[src/rtl/pa_lsu_vb_wb_ctrl.sv]
// Victim-buffer write-back responder: picks a requesting VB entry round-robin,
// bursts its 256-bit line to the BIU as 8 x 32-bit beats, then pulses completion.
module pa_lsu_vb_wb_ctrl #(
    parameter int ENTRY_NUM = 2,
    parameter int IDX_W     = 1
) (
    input  logic                      forever_cpuclk,
    input  logic                      cpurst,
    input  logic [ENTRY_NUM-1:0]      vb_entry_biu_req,
    input  logic [27*ENTRY_NUM-1:0]   vb_entry_addr,
    input  logic [256*ENTRY_NUM-1:0]  vb_entry_data,
    output logic [ENTRY_NUM-1:0]      vb_wb_grant,
    output logic [ENTRY_NUM-1:0]      vb_wb_cmplt,
    output logic                      lsu_biu_wb_req,
    output logic [31:0]               lsu_biu_wb_addr,
    output logic [31:0]               lsu_biu_wb_data,
    output logic                      lsu_biu_wb_data_vld,
    output logic                      lsu_biu_wb_last,
    input  logic                      biu_lsu_wb_addr_ack,
    input  logic                      biu_lsu_wb_data_ack,
    input  logic                      biu_lsu_wb_resp_vld,
    output logic [1:0]                vb_wb_dbginfo
);

    typedef enum logic [1:0] {
        IDLE = 2'b00,
        REQ  = 2'b01,
        DATA = 2'b10,
        RESP = 2'b11
    } state_t;

    state_t             state_q, state_d;
    logic [2:0]         beat_cnt_q, beat_cnt_d;
    logic [IDX_W-1:0]   rr_ptr_q, rr_ptr_d;
    logic [IDX_W-1:0]   idx_q, idx_d;
    logic [26:0]        addr_q, addr_d;
    logic [255:0]       line_q, line_d;

    logic               win_found;
    logic [IDX_W-1:0]   win_idx;
    logic [IDX_W:0]     rr_sum;
    logic               grant_fire;
    logic               cmplt_fire;

    logic [26:0]        entry_addr [ENTRY_NUM];
    logic [255:0]       entry_line [ENTRY_NUM];
    logic [31:0]        line_beat  [8];

    for (genvar g = 0; g < ENTRY_NUM; g++) begin : g_entry
        assign entry_addr[g] = vb_entry_addr[27*g +: 27];
        assign entry_line[g] = vb_entry_data[256*g +: 256];
    end

    for (genvar b = 0; b < 8; b++) begin : g_beat
        assign line_beat[b] = line_q[32*b +: 32];
    end

    // Round-robin search starts one past the last winner and wraps; the first
    // requesting entry found wins.
    always_comb begin
        win_found = 1'b0;
        win_idx   = '0;
        rr_sum    = '0;
        for (int i = 1; i <= ENTRY_NUM; i++) begin
            rr_sum = {1'b0, rr_ptr_q} + (IDX_W+1)'(i);
            if (rr_sum >= (IDX_W+1)'(ENTRY_NUM))
                rr_sum = rr_sum - (IDX_W+1)'(ENTRY_NUM);
            if (!win_found && vb_entry_biu_req[rr_sum[IDX_W-1:0]]) begin
                win_found = 1'b1;
                win_idx   = rr_sum[IDX_W-1:0];
            end
        end
    end

    assign grant_fire = (state_q == IDLE) && win_found;
    assign cmplt_fire = (state_q == RESP) && biu_lsu_wb_resp_vld;

    always_comb begin
        state_d    = state_q;
        beat_cnt_d = beat_cnt_q;
        rr_ptr_d   = rr_ptr_q;
        idx_d      = idx_q;
        case (state_q)
            IDLE: begin
                if (win_found) begin
                    state_d  = REQ;
                    rr_ptr_d = win_idx;
                    idx_d    = win_idx;
                end
            end
            REQ: begin
                if (biu_lsu_wb_addr_ack) begin
                    state_d    = DATA;
                    beat_cnt_d = 3'd0;
                end
            end
            DATA: begin
                if (biu_lsu_wb_data_ack) begin
                    beat_cnt_d = beat_cnt_q + 3'd1;
                    if (beat_cnt_q == 3'd7)
                        state_d = RESP;
                end
            end
            RESP: begin
                if (biu_lsu_wb_resp_vld)
                    state_d = IDLE;
            end
            default: state_d = IDLE;
        endcase
    end

    // The line snapshot is taken on the grant so a later flush of the entry
    // cannot disturb a burst already in flight.
    always_comb begin
        addr_d = addr_q;
        line_d = line_q;
        if (grant_fire) begin
            addr_d = entry_addr[win_idx];
            line_d = entry_line[win_idx];
        end
    end

    always_ff @(posedge forever_cpuclk or posedge cpurst) begin
        if (cpurst) begin
            state_q    <= IDLE;
            beat_cnt_q <= 3'd0;
            rr_ptr_q   <= IDX_W'(ENTRY_NUM - 1);
            idx_q      <= '0;
        end else begin
            state_q    <= state_d;
            beat_cnt_q <= beat_cnt_d;
            rr_ptr_q   <= rr_ptr_d;
            idx_q      <= idx_d;
        end
    end

    always_ff @(posedge forever_cpuclk) begin
        addr_q <= addr_d;
        line_q <= line_d;
    end

    // Grant and completion are same-cycle pulses; both are forced low while
    // reset is held so an abort leaves every output quiet.
    always_comb begin
        vb_wb_grant = '0;
        vb_wb_cmplt = '0;
        for (int k = 0; k < ENTRY_NUM; k++) begin
            vb_wb_grant[k] = grant_fire && !cpurst && (win_idx == IDX_W'(k));
            vb_wb_cmplt[k] = cmplt_fire && !cpurst && (idx_q == IDX_W'(k));
        end
    end

    assign lsu_biu_wb_req      = (state_q == REQ);
    assign lsu_biu_wb_addr     = lsu_biu_wb_req ? {addr_q, 5'b0} : 32'd0;
    assign lsu_biu_wb_data_vld = (state_q == DATA);
    assign lsu_biu_wb_data     = lsu_biu_wb_data_vld ? line_beat[beat_cnt_q] : 32'd0;
    assign lsu_biu_wb_last     = lsu_biu_wb_data_vld && (beat_cnt_q == 3'd7);
    assign vb_wb_dbginfo       = state_q;

endmodule

[config.mk]
export PLATFORM = asap7
export DESIGN_NAME = pa_lsu_vb_wb_ctrl
export DESIGN_NICKNAME = d
export VERILOG_FILES = /design/src/rtl/pa_lsu_vb_wb_ctrl.sv
export SDC_FILE = /design/constraint.sdc
export NUM_CORES = 1
export LEC_CHECK = 0
export ABC_AREA = 1
export BUFFER_PORTS_ARGS = -buffer_cell BUFx4_ASAP7_75t_R
export CORE_UTILIZATION = 40
export CORNER = TC
export CTS_BUF_LIST = BUFx8_ASAP7_75t_R
export DETAILED_ROUTE_END_ITERATION = 10
export PLACE_DENSITY = 0.66
export RECOVER_POWER = 50
export SLEW_MARGIN = 0
export SYNTH_ARGS = -nofsm -noshare
export SYNTH_HDL_FRONTEND = slang
export SYNTH_SLANG_ARGS = --single-unit
export TNS_END_PERCENT = 100
[constraint.sdc]
# times in ps, capacitances in fF
create_clock -name forever_cpuclk -period 370 [get_ports forever_cpuclk]
set_clock_uncertainty 15 [all_clocks]
set_input_delay 74 -clock forever_cpuclk [delete_from_list [all_inputs] [get_ports forever_cpuclk]]
set_output_delay 74 -clock forever_cpuclk [all_outputs]
set_load 1 [all_outputs]
==> key figures, run 1 <==
Synthesis
  • #FFs+latches synth: 290
  • Sequential-to-total area share from yosys stat: 0.3397
  • Async SR Flop Fraction: 0.02414
  • Yosys top cell by area: DFFHQNx1
  • Synth top cells by count: 391 x AO21x1, 366 x INVx1, 283 x DFFHQNx1, 261 x NOR2x1, 215 x OAI22x1
  • Syn_area_per_cell: 0.1183 µm²
  • Top cell type's share of synthesized area: 0.3291
  • Post-Syn Area: 250.7 µm²
  • Dominant cells by area after synthesis: DFFHQNx1 33%, AO21x1 14%, OAI22x1 13%, NOR2x1 9.1%, INVx1 6.4%
  • Top FF cell, synth: DFFHQNx1
  • YS warnings: 1
  • Count leader, synth: AO21x1
  • Synth unique cells: 28
  • Cells after Synth: 2,120

Global route
  • Grt total ovfl: 0
  • M3 Usage GRT: 0.2842
  • Largest net degree at the start of global routing: 71
  • M2 Resource Use GR: 0.3267
  • First-pass GRT wire length: 13,200 µm
  • Tot GR Track Use: 0.1489
  • Top Usage Layer GRT: M2
  • M4 Track Usage GR: 0.06663
  • Vias in the first global route: 21,830

Drt
  • Routed M3 length: 4212 µm
  • Post-Route WL: 9322 µm
  • DR DRC count: 0
  • Vias post-DR: 23,050
  • M4 wire length: 1110 µm
  • Antenna-violating nets left: 0
  • 1st-pass router iterations: 4
  • 1st-iter DRT viols: 403
  • WL M2: 3437 µm
  • Vias per std cell: 7.212
  • DR WL/cell: 2.917 µm

Timing
  • Hold WS: 5.114 ps
  • Setup TNS: -5645 ps
  • Fin. max-slew vios: 0
  • RSZ-0062 raised after global routing: true
  • Slew @ Worst Pin: 204.0 ps
  • Final setup vio count: 164
  • Period utilisation layout: 1.148
  • Final Hold Vio Count: 0
  • F_max: 2355 MHz
  • Slew headroom: 0.3625
  • Setup ws final: -54.65 ps
  • Fin crit period: 424.6 ps

Critical path
  • Crit start category: register
  • Crit-path leading delay family: buffers and inverters
  • Worst EP required: 281 ps
  • Critical path's slowest cell: DFFASRHQNx1
  • Crit path cell chain: BUFx6f > BUFx16f > AND2x2 > AOI211x1 > OAI21x1 > AOI21x1 > BUFx4
  • Crit Path Class: reg -> out
  • Critical Path Max Stage Delay: 60 ps
  • Setup crit end kind: primary output
  • Worst Path Buf+Inv: 3
  • Crit-path max FO: 49
  • Critical Path AT: 336 ps

Place
  • Routability Congestion: 0.6834
  • Post-DP HPWL: 7172 µm
  • I/O Buffers: 640

Power
  • Sw Share: 0.4061
  • Overall Power: 6706 µW
  • Switching pwr: 2723 µW
  • Seq pwr share: 0.332
  • Lkg Pwr: 0.3012 µW
  • Internal power: 3982 µW
  • Power per cell area: 19,250 nW/µm²
  • Clock power share: 0.115
  • Maximum VDD drop: 5.950 mV
  • Logic pwr share: 0.553

Die
  • # rows: 92
  • Die area: 730.9 µm²
  • Initial core utilization: 0.4037
  • Die Y: 27.04 µm
  • Core area: 621.1 µm²
  • Die Width: 27.04 µm
  • IO Pins: 646

Clocking
  • Later-pin clock latency in the skew report: 84 ps
  • Num CTS Buffers: 39
  • CTS tree: done
  • H-tree Lvls: 2
  • Clock transition at path regs: 15 ps
  • Sinks on Clock Net: 290
  • CTS Buffer Depth: 3
  • CTS root buffer: BUFx8

Flow run
  • Max Cap Viol: 0

Cells and area
  • Share of cells above drive strength 1: 0.3855
  • Area Overhead vs Synth: 38.90%
  • Fin nets: 3,558
  • Antenna diodes: 0
  • Fin util: 0.5608

Run status
  • Failing checks: setup timing
  • Outcome: finished, violations left

Worst hold path
  • Min-Delay Path Class: in -> reg
worst paths after layout:
| path | slack [ps] | cells after the start | startpoint | to |
|---|---|---|---|---|
| max in group asynchronous | 277 | 4 | cpurst | vb_wb_dbginfo[0] |
| min reg2reg | 37 | 1 | line_q[85] | line_q[85] |
| max reg2reg | -47 | 8 | vb_wb_dbginfo[0] | line_q[251] |
| min | 5 | 3 | vb_entry_data[403] | line_q[147] |
| max | -55 | 7 | beat_cnt_q[0] | lsu_biu_wb_data[10] |
| min in group asynchronous | 5 | 3 | cpurst | idx_q |
sequential cells by signal, summed over array words and instances (netlist names):
register       flops
addr_q            27
beat_cnt_q         3
idx_q              1
line_q           256
rr_ptr_q           1
vb_wb_dbginfo      2
through the flow:
step	area (µm²)	setup WS, ps	instances
finish	348.3	-54.65	3196
global route	348.3	-58.06	3196
CTS	345.6	-47.21	3160
detailed placement	315.3	8.986	2838
global placement	315.3	10.34	2838
floorplan	251.2	57.63	2130
routing by layer:
metal  vias up  part of all wire
M6           0                 0
M5           2             0.060
M1        8728                 -
M4         466              0.12
M2       12140              0.37
M7           -                 0
M3        1718              0.45
tightest hold or removal path, stage by stage:
cell     delay (ps)
BUFx4            22
NOR2x1           11
OAI22x1           8
cells in the final DEF (no fill, tap or decap), types with 33 or more instances in the layout:
cell type and instances:
BUFx2 271, NOR2x1 256, BUFx3 33, BUFx8 44, INVx1 382, BUFx4 636, AO21x1 388, NAND2x1 49
AOI21x1 33, DFFHQNx1 283, AND2x2 60, BUFx6f 34, OAI21x1 135, OA21x2 36, OAI22x1 215
logic make-up (layout without fill, tap and decap cells):
| logic type | count (synthesis) | count (layout) | share of synthesized area |
|---|---|---|---|
| AO/OA/AOI/OAI | 868 | 868 | 0.3917 |
| flip-flops | 290 | 290 | 0.3397 |
| AND/OR/NAND/NOR | 410 | 410 | 0.1448 |
| other | 2 | 12 | 0.0003489 |
| buffers and inverters | 550 | 1432 | 0.1234 |
cell type report:
cell class                      count  area [µm²]
Clock buffer                       44       7.698
Clock inverter                     24       1.166
Fill cell                        3278       272.8
Inverter                          369       16.48
Multi-Input combinational cell   1278       135.2
Sequential cell                   290       85.18
Tap cell                          184       5.365
Tie cell                           12      0.5249
Timing Repair Buffer              995       96.65
power groups by stage:
| stage | sequential (µW) | combinational (µW) | clock (µW) |
|---|---|---|---|
| 4_1_cts | 2220 | 3670 | 775 |
| 3_3_place_gp | 2260 | 3390 | 0 |
| 2_1_floorplan | 2140 | 2770 | 0 |
| 5_1_grt | 2250 | 3840 | 810 |
| 3_5_place_dp | 2250 | 3410 | 0 |
| 6_report | 2230 | 3710 | 771 |
what timing repair did:
action | 4_1_cts | 5_1_grt
setup buffers | 14 | 4
pin swaps | 21 | 5
hold buffers | 232 | 32
hold endpoints to repair | 210 | 32
gates cloned | 8 | 1
gates resized for setup | 69 | 17
setup endpoints to repair | 65 | 65
Note: power is estimated with default switching activity, not from simulation.
==> run 2: changes to the inputs <==
Settings changed: CELL_PAD_IN_SITES_DETAIL_PLACEMENT set to 0, CELL_PAD_IN_SITES_GLOBAL_PLACEMENT set to 1, PLACE_DENSITY 0.66 to unset, PLACE_DENSITY_LB_ADDON set to 0.1.
==> run 2 against run 1 <==
  * The flow still finishes with violations (setup timing)
  * Largest cell class unchanged
  * Wire length increased by 0.35%
  * Critical endpoint is now lsu_biu_wb_data[5]
  * Critical path type unchanged
  * Global-route usage rose by 0.13 points
  * Maximum frequency up 0.77%
  * Cell count grew 0.22%
==> key figures, run 2 (synthesis results as in run 1) <==
Place
  • Routability Congestion: 0.6077
  • Placement Cell Area: 315.3 µm²
  • Inst Count DP: 2,836
  • Placement Setup Slack: 5.658 ps
  • Post-DP HPWL: 7111 µm
  • I/O Buffers: 640

Drt
  • DR WL/cell: 2.921 µm
  • 1st-pass router iterations: 4
  • Vias post-DR: 22,610
  • Antenna-violating nets left: 0
  • Post-Route WL: 9355 µm
  • Vias per std cell: 7.057
  • DR DRC count: 0
  • 1st-iter DRT viols: 492

Clocking
  • Clock transition at path regs: 15 ps
  • H-tree Lvls: 2
  • Sinks on Clock Net: 290
  • CTS tree: done
  • Num CTS Buffers: 39
  • Later-pin clock latency in the skew report: 84 ps
  • CTS root buffer: BUFx8
  • CTS Buffer Depth: 3

Cells and area
  • Fin util: 0.5679
  • Antenna diodes: 0
  • Regs by FF count: line_q (256), addr_q (27), beat_cnt_q (3)
  • Area Overhead vs Synth: 40.67%
  • Final non-filler cell total: 3,203
  • Fillers: 3,441
  • Commonest non-fill, non-tap cell in the layout: BUFx4
  • Most flop-heavy register: line_q
  • Most frequent cells in the layout: 592 x BUFx4, 389 x AO21x1, 378 x INVx1
  • Max reg flops: 256
  • Final instance area: 352.7 µm²
  • Share of cells above drive strength 1: 0.3912
  • Fin nets: 3,567

Critical path
  • Critical Path Max Stage Delay: 65 ps
  • Reg-to-Reg Start: vb_wb_dbginfo[1]
  • RR Endpoint: line_q[152]
  • Crit start category: register
  • Reg2Reg Setup Slack: 9 ps
  • Crit path cell chain: BUFx6f > BUFx10 > AO21x1 > OA21x2 > AOI21x1 > BUFx4
  • Setup crit end kind: primary output
  • Worst Reg-to-Reg Cells: 11
  • Critical Path AT: 332 ps
  • Crit-path max FO: 40
  • Crit Path Class: reg -> out
  • Critical path's slowest cell: DFFASRHQNx1
  • Worst EP required: 281 ps

Timing
  • Final setup vio count: 35
  • Period utilisation layout: 1.139
  • Final Hold Vio Count: 0
  • RSZ-0062 raised after global routing: true
  • Fin crit period: 421.4 ps
  • Slew @ Worst Pin: 139.0 ps
  • Slew headroom: 0.5655
  • F_max: 2373 MHz
  • Fin. max-slew vios: 0
  • Setup ws final: -51.40 ps

Global route
  • Grt total ovfl: 0
  • Largest net degree at the start of global routing: 71
  • First-pass GRT wire length: 13,310 µm
  • Vias in the first global route: 21,630
  • Tot GR Track Use: 0.1502

Die
  • # rows: 92
  • Die area: 730.9 µm²
  • Core area: 621.1 µm²
  • IO Pins: 646
  • Die Y: 27.04 µm
  • Initial core utilization: 0.4037
  • Die Width: 27.04 µm

Power
  • Maximum VDD drop: 4.971 mV
  • Logic pwr share: 0.554
  • Switching pwr: 2731 µW
  • Seq pwr share: 0.328
  • Lkg Pwr: 0.3083 µW
  • Clock power share: 0.117
  • Internal power: 4095 µW
  • Power per cell area: 19,350 nW/µm²
  • Sw Share: 0.4001

Run status
  • Outcome: finished, violations left
  • Failing checks: setup timing

Worst hold path
  • HP Start: vb_entry_data[281]
  • Min-Delay Path Class: in -> reg
  • Hold Path Depth: 3
  • Min-Delay Endpoint: line_q[25]

Flow run
  • Max Cap Viol: 0
-- run 2: changes by cell type in the layout (fill, tap and decap cells not counted), sizes merged --
cell and delta:
INV -6, BUF +13
-- run 2: repair_timing --
item / 4_1_cts / 5_1_grt
pin swaps: 15 / 22
setup endpoints to repair: 66 / 63
hold endpoints to repair: 221 / 19
resized for setup: 67 / 64
hold buffers: 246 / 19
setup buffers: 15 / 11
cloned: 10 / 3
-- run 2: worst max path at each step --
stage,start,end,slack [ps]
6_report,beat_cnt_q[0],lsu_biu_wb_data[5],-51
5_1_grt,beat_cnt_q[0],lsu_biu_wb_data[14],-62
4_1_cts,beat_cnt_q[0],lsu_biu_wb_data[12],-48
3_5_place_dp,vb_wb_dbginfo[1],lsu_biu_wb_data[26],6
3_3_place_gp,vb_wb_dbginfo[1],lsu_biu_wb_data[26],12
2_1_floorplan,beat_cnt_q[0],lsu_biu_wb_data[14],58
-- run 2: power by group through the flow --
stage               Combinational, µW  Clock (µW)  Sequential (µW)
floorplan                        2770           0             2140
global placement                 3350           0             2280
detailed placement               3370           0             2270
CTS                              3690         807             2240
global route                     3940         842             2260
finish                           3780         801             2240
-- run 2: area by class of cell --
cell class	count	area [µm²]	share of cell area
clock inverters	18	0.8748	0.002480
repair buffers	1004	99.96	0.2834
well taps	184	5.365	0.01521
clock buffers	48	8.398	0.02381
inverters	369	16.49	0.04676
tie cells	12	0.5249	0.001488
flip-flops and latches	290	85.18	0.2415
multi-input cells	1278	135.9	0.3853
-- run 2: stage by stage --
stage / TNS [ps] / total power (µW) / hold slack (ps)
floorplan: 0 / 4904 / 34.95
global placement: 0 / 5630 / 36.42
detailed placement: 0 / 5642 / 36.64
CTS: -1436 / 6730 / 0.01819
global route: -2073 / 7040 / 0.004510
finish: -1409 / 6826 / 4.161
-- run 2: layer usage --
layer,global-route usage,vias to the layer above,routed length [µm]
M4,0.07986,407,1222
M2,0.3430,11860,3608
M3,0.2684,1590,3998
M1,-,8744,-
M7,0,-,0
M5,0.05099,2,525
M6,0,0,0
-- run 2: worst max-delay path: cells and delay by family (launching register included) --
kind,cells,cell delay [ps]
buf+inv,3,96
flops,1,65
compound gates,3,70
==> run 3: changes to the inputs <==
Settings changed: CORE_UTILIZATION 40 to 36.
Clock period 370 ps to 380 ps, I/O delays scaled along.
==> run 3 against run 2 <==
  * The flow still finishes with violations (setup timing)
  * Wire length is 5.0% higher
  * Critical path depth is 1 higher
  * Worst hold slack better by 0.71 ps
  * Register-to-register slack worse by 21 ps
  * Cell count is 2.0% higher
  * Sequential share of layout area is 0.24 points lower
  * Power is 0.88% lower
  * Final area is 0.98% higher
  * Sequential power hardly changed
  * Clock power is 3.0% higher
  * Largest cell class unchanged
==> key figures, run 3 (synthesis results as in run 1) <==
Critical path
  • Worst Path Buf+Inv: 3
  • Critical Path Max Stage Delay: 75 ps
  • Crit-path leading delay family: buffers and inverters
  • Worst EP required: 289 ps
  • Critical path's slowest cell: DFFASRHQNx1
  • Critical Path AT: 328 ps
  • Crit path cell chain: INVx3 > BUFx16f > AO21x1 > OAI21x1 > OAI21x1 > AOI21x1 > BUFx4f
  • CP most frequent cell: OAI21x1
  • Crit start category: register
  • Crit-path max FO: 8
  • Setup crit end kind: primary output
  • Crit Path Class: reg -> out

Drt
  • Vias post-DR: 22,990
  • DR DRC count: 0
  • 1st-pass router iterations: 4
  • 1st-iter DRT viols: 416
  • Post-Route WL: 9826 µm
  • DR WL/cell: 3.009 µm
  • Antenna-violating nets left: 0
  • Vias per std cell: 7.038

Die
  • Die area: 806.0 µm²
  • # rows: 97
  • Die Width: 28.39 µm
  • IO Pins: 646
  • Core area: 690.2 µm²
  • Die Y: 28.39 µm
  • Initial core utilization: 0.3633

Run status
  • Outcome: finished, violations left
  • Failing checks: setup timing

Clocking
  • Num CTS Buffers: 40
  • Sinks on Clock Net: 290
  • Clock transition at path regs: 15 ps
  • Later-pin clock latency in the skew report: 86 ps
  • CTS Buffer Depth: 3
  • CTS root buffer: BUFx8
  • H-tree Lvls: 2
  • CTS tree: done

Cells and area
  • Max reg flops: 256
  • Commonest non-fill, non-tap cell in the layout: BUFx4
  • Area Overhead vs Synth: 42.05%
  • Final non-filler cell total: 3,266
  • Final instance area: 356.1 µm²
  • Share of cells above drive strength 1: 0.3923
  • Most frequent cells in the layout: 609 x BUFx4, 390 x AO21x1, 372 x INVx1
  • Antenna diodes: 0
  • Most flop-heavy register: line_q
  • Fin nets: 3,571
  • Regs by FF count: line_q (256), addr_q (27), beat_cnt_q (3)

Worst hold path
  • Min-Delay Path Class: in -> reg

Power
  • Lkg Pwr: 0.3111 µW
  • Overall Power: 6766 µW
  • Maximum VDD drop: 7.148 mV
  • Power per cell area: 19,000 nW/µm²

Place
  • Routability Congestion: 0.6089
  • Post-DP HPWL: 7492 µm
  • Placement Setup Slack: 14.57 ps
  • Placement Cell Area: 316.3 µm²
  • I/O Buffers: 640
  • Inst Count DP: 2,888

Timing
  • Setup ws final: -38.83 ps
  • Final Hold Vio Count: 0
  • Fin. max-slew vios: 0
  • Slew @ Worst Pin: 304.6 ps
  • RSZ-0062 raised after global routing: true
  • Fin crit period: 418.8 ps
  • Period utilisation layout: 1.102
  • Setup TNS: -1181 ps
  • F_max: 2388 MHz
  • Final setup vio count: 60
  • Slew headroom: 0.04808

Global route
  • Tot GR Track Use: 0.1412
  • Largest net degree at the start of global routing: 88
  • Vias in the first global route: 21,520
  • Grt total ovfl: 0
  • First-pass GRT wire length: 13,570 µm

Flow run
  • Max Cap Viol: 0
[run 3: cell types whose count changed in the layout (fill, tap and decap cells not counted), moves of 3 or more]
cell,previous run,this run
BUFx6f,35,27
AND2x2,58,53
BUFx4f,47,31
BUFx3,40,36
AND2x4,7,12
BUFx2,268,272
INVx3,0,5
NOR2x1,248,251
BUFx10,4,8
BUFx12f,11,19
INVx1,378,372
NOR2x2,13,10
BUFx4,592,609
[run 3: metal layers]
layer	global-route usage	vias up	wire length, µm
M7	0	-	0
M1	-	8752	-
M3	0.2659	1627	4354
M2	0.3205	12170	3725
M5	0.04374	2	537
M4	0.06485	437	1208
M6	0	0	0
[run 3: power breakdown]
part	internal, µW	switching, µW	leakage [µW]	total, µW
sequential	1800	430	0.0662	2230
combinational	1790	1920	0.232	3710
clock	463	362	0.0130	825
[run 3: stage by stage]
step	util	hold WS [ps]
final	0.5160	4.870
after CTS	0.5099	0.007619
after detailed placement	0.4583	36.78
after global routing	0.5160	0.08475
after floorplan	-	34.95
after global placement	0.4583	36.41
[run 3: repair_timing]
item / in CTS / in global routing
pin swaps: 37 / 22
setup buffers: 13 / 11
hold endpoints to repair: 213 / 32
setup endpoints to repair: 64 / 81
gates cloned: 15 / 5
hold buffers: 238 / 32
resized for setup: 126 / 26
[run 3: worst paths after layout]
kind / to / slack, ps / depth (start not counted) / start
min: line_q[253] / 5 / 3 / vb_entry_data[509]
min reg2reg: line_q[210] / 37 / 1 / line_q[210]
max in group asynchronous: rr_ptr_q / 296 / 3 / cpurst
max: lsu_biu_wb_data[8] / -39 / 7 / beat_cnt_q[1]
min in group asynchronous: beat_cnt_q[2] / 19 / 3 / cpurst
max reg2reg: line_q[111] / -13 / 7 / vb_wb_dbginfo[1]
[run 3: final cells by class]
class / instances / area, µm²
fill: 3756 / 334.0
multi-input combinational: 1278 / 135.9
timing repair buffer: 1007 / 100.9
sequential: 290 / 85.18
inverter: 369 / 16.49
clock buffer: 51 / 8.923
tap: 243 / 7.086
clock inverter: 16 / 1.137
tie: 12 / 0.5249
[run 3: worst min-delay path, stage by stage]
cell and delay [ps]:
BUFx4 22, NOR2x1 11, OAI22x1 8
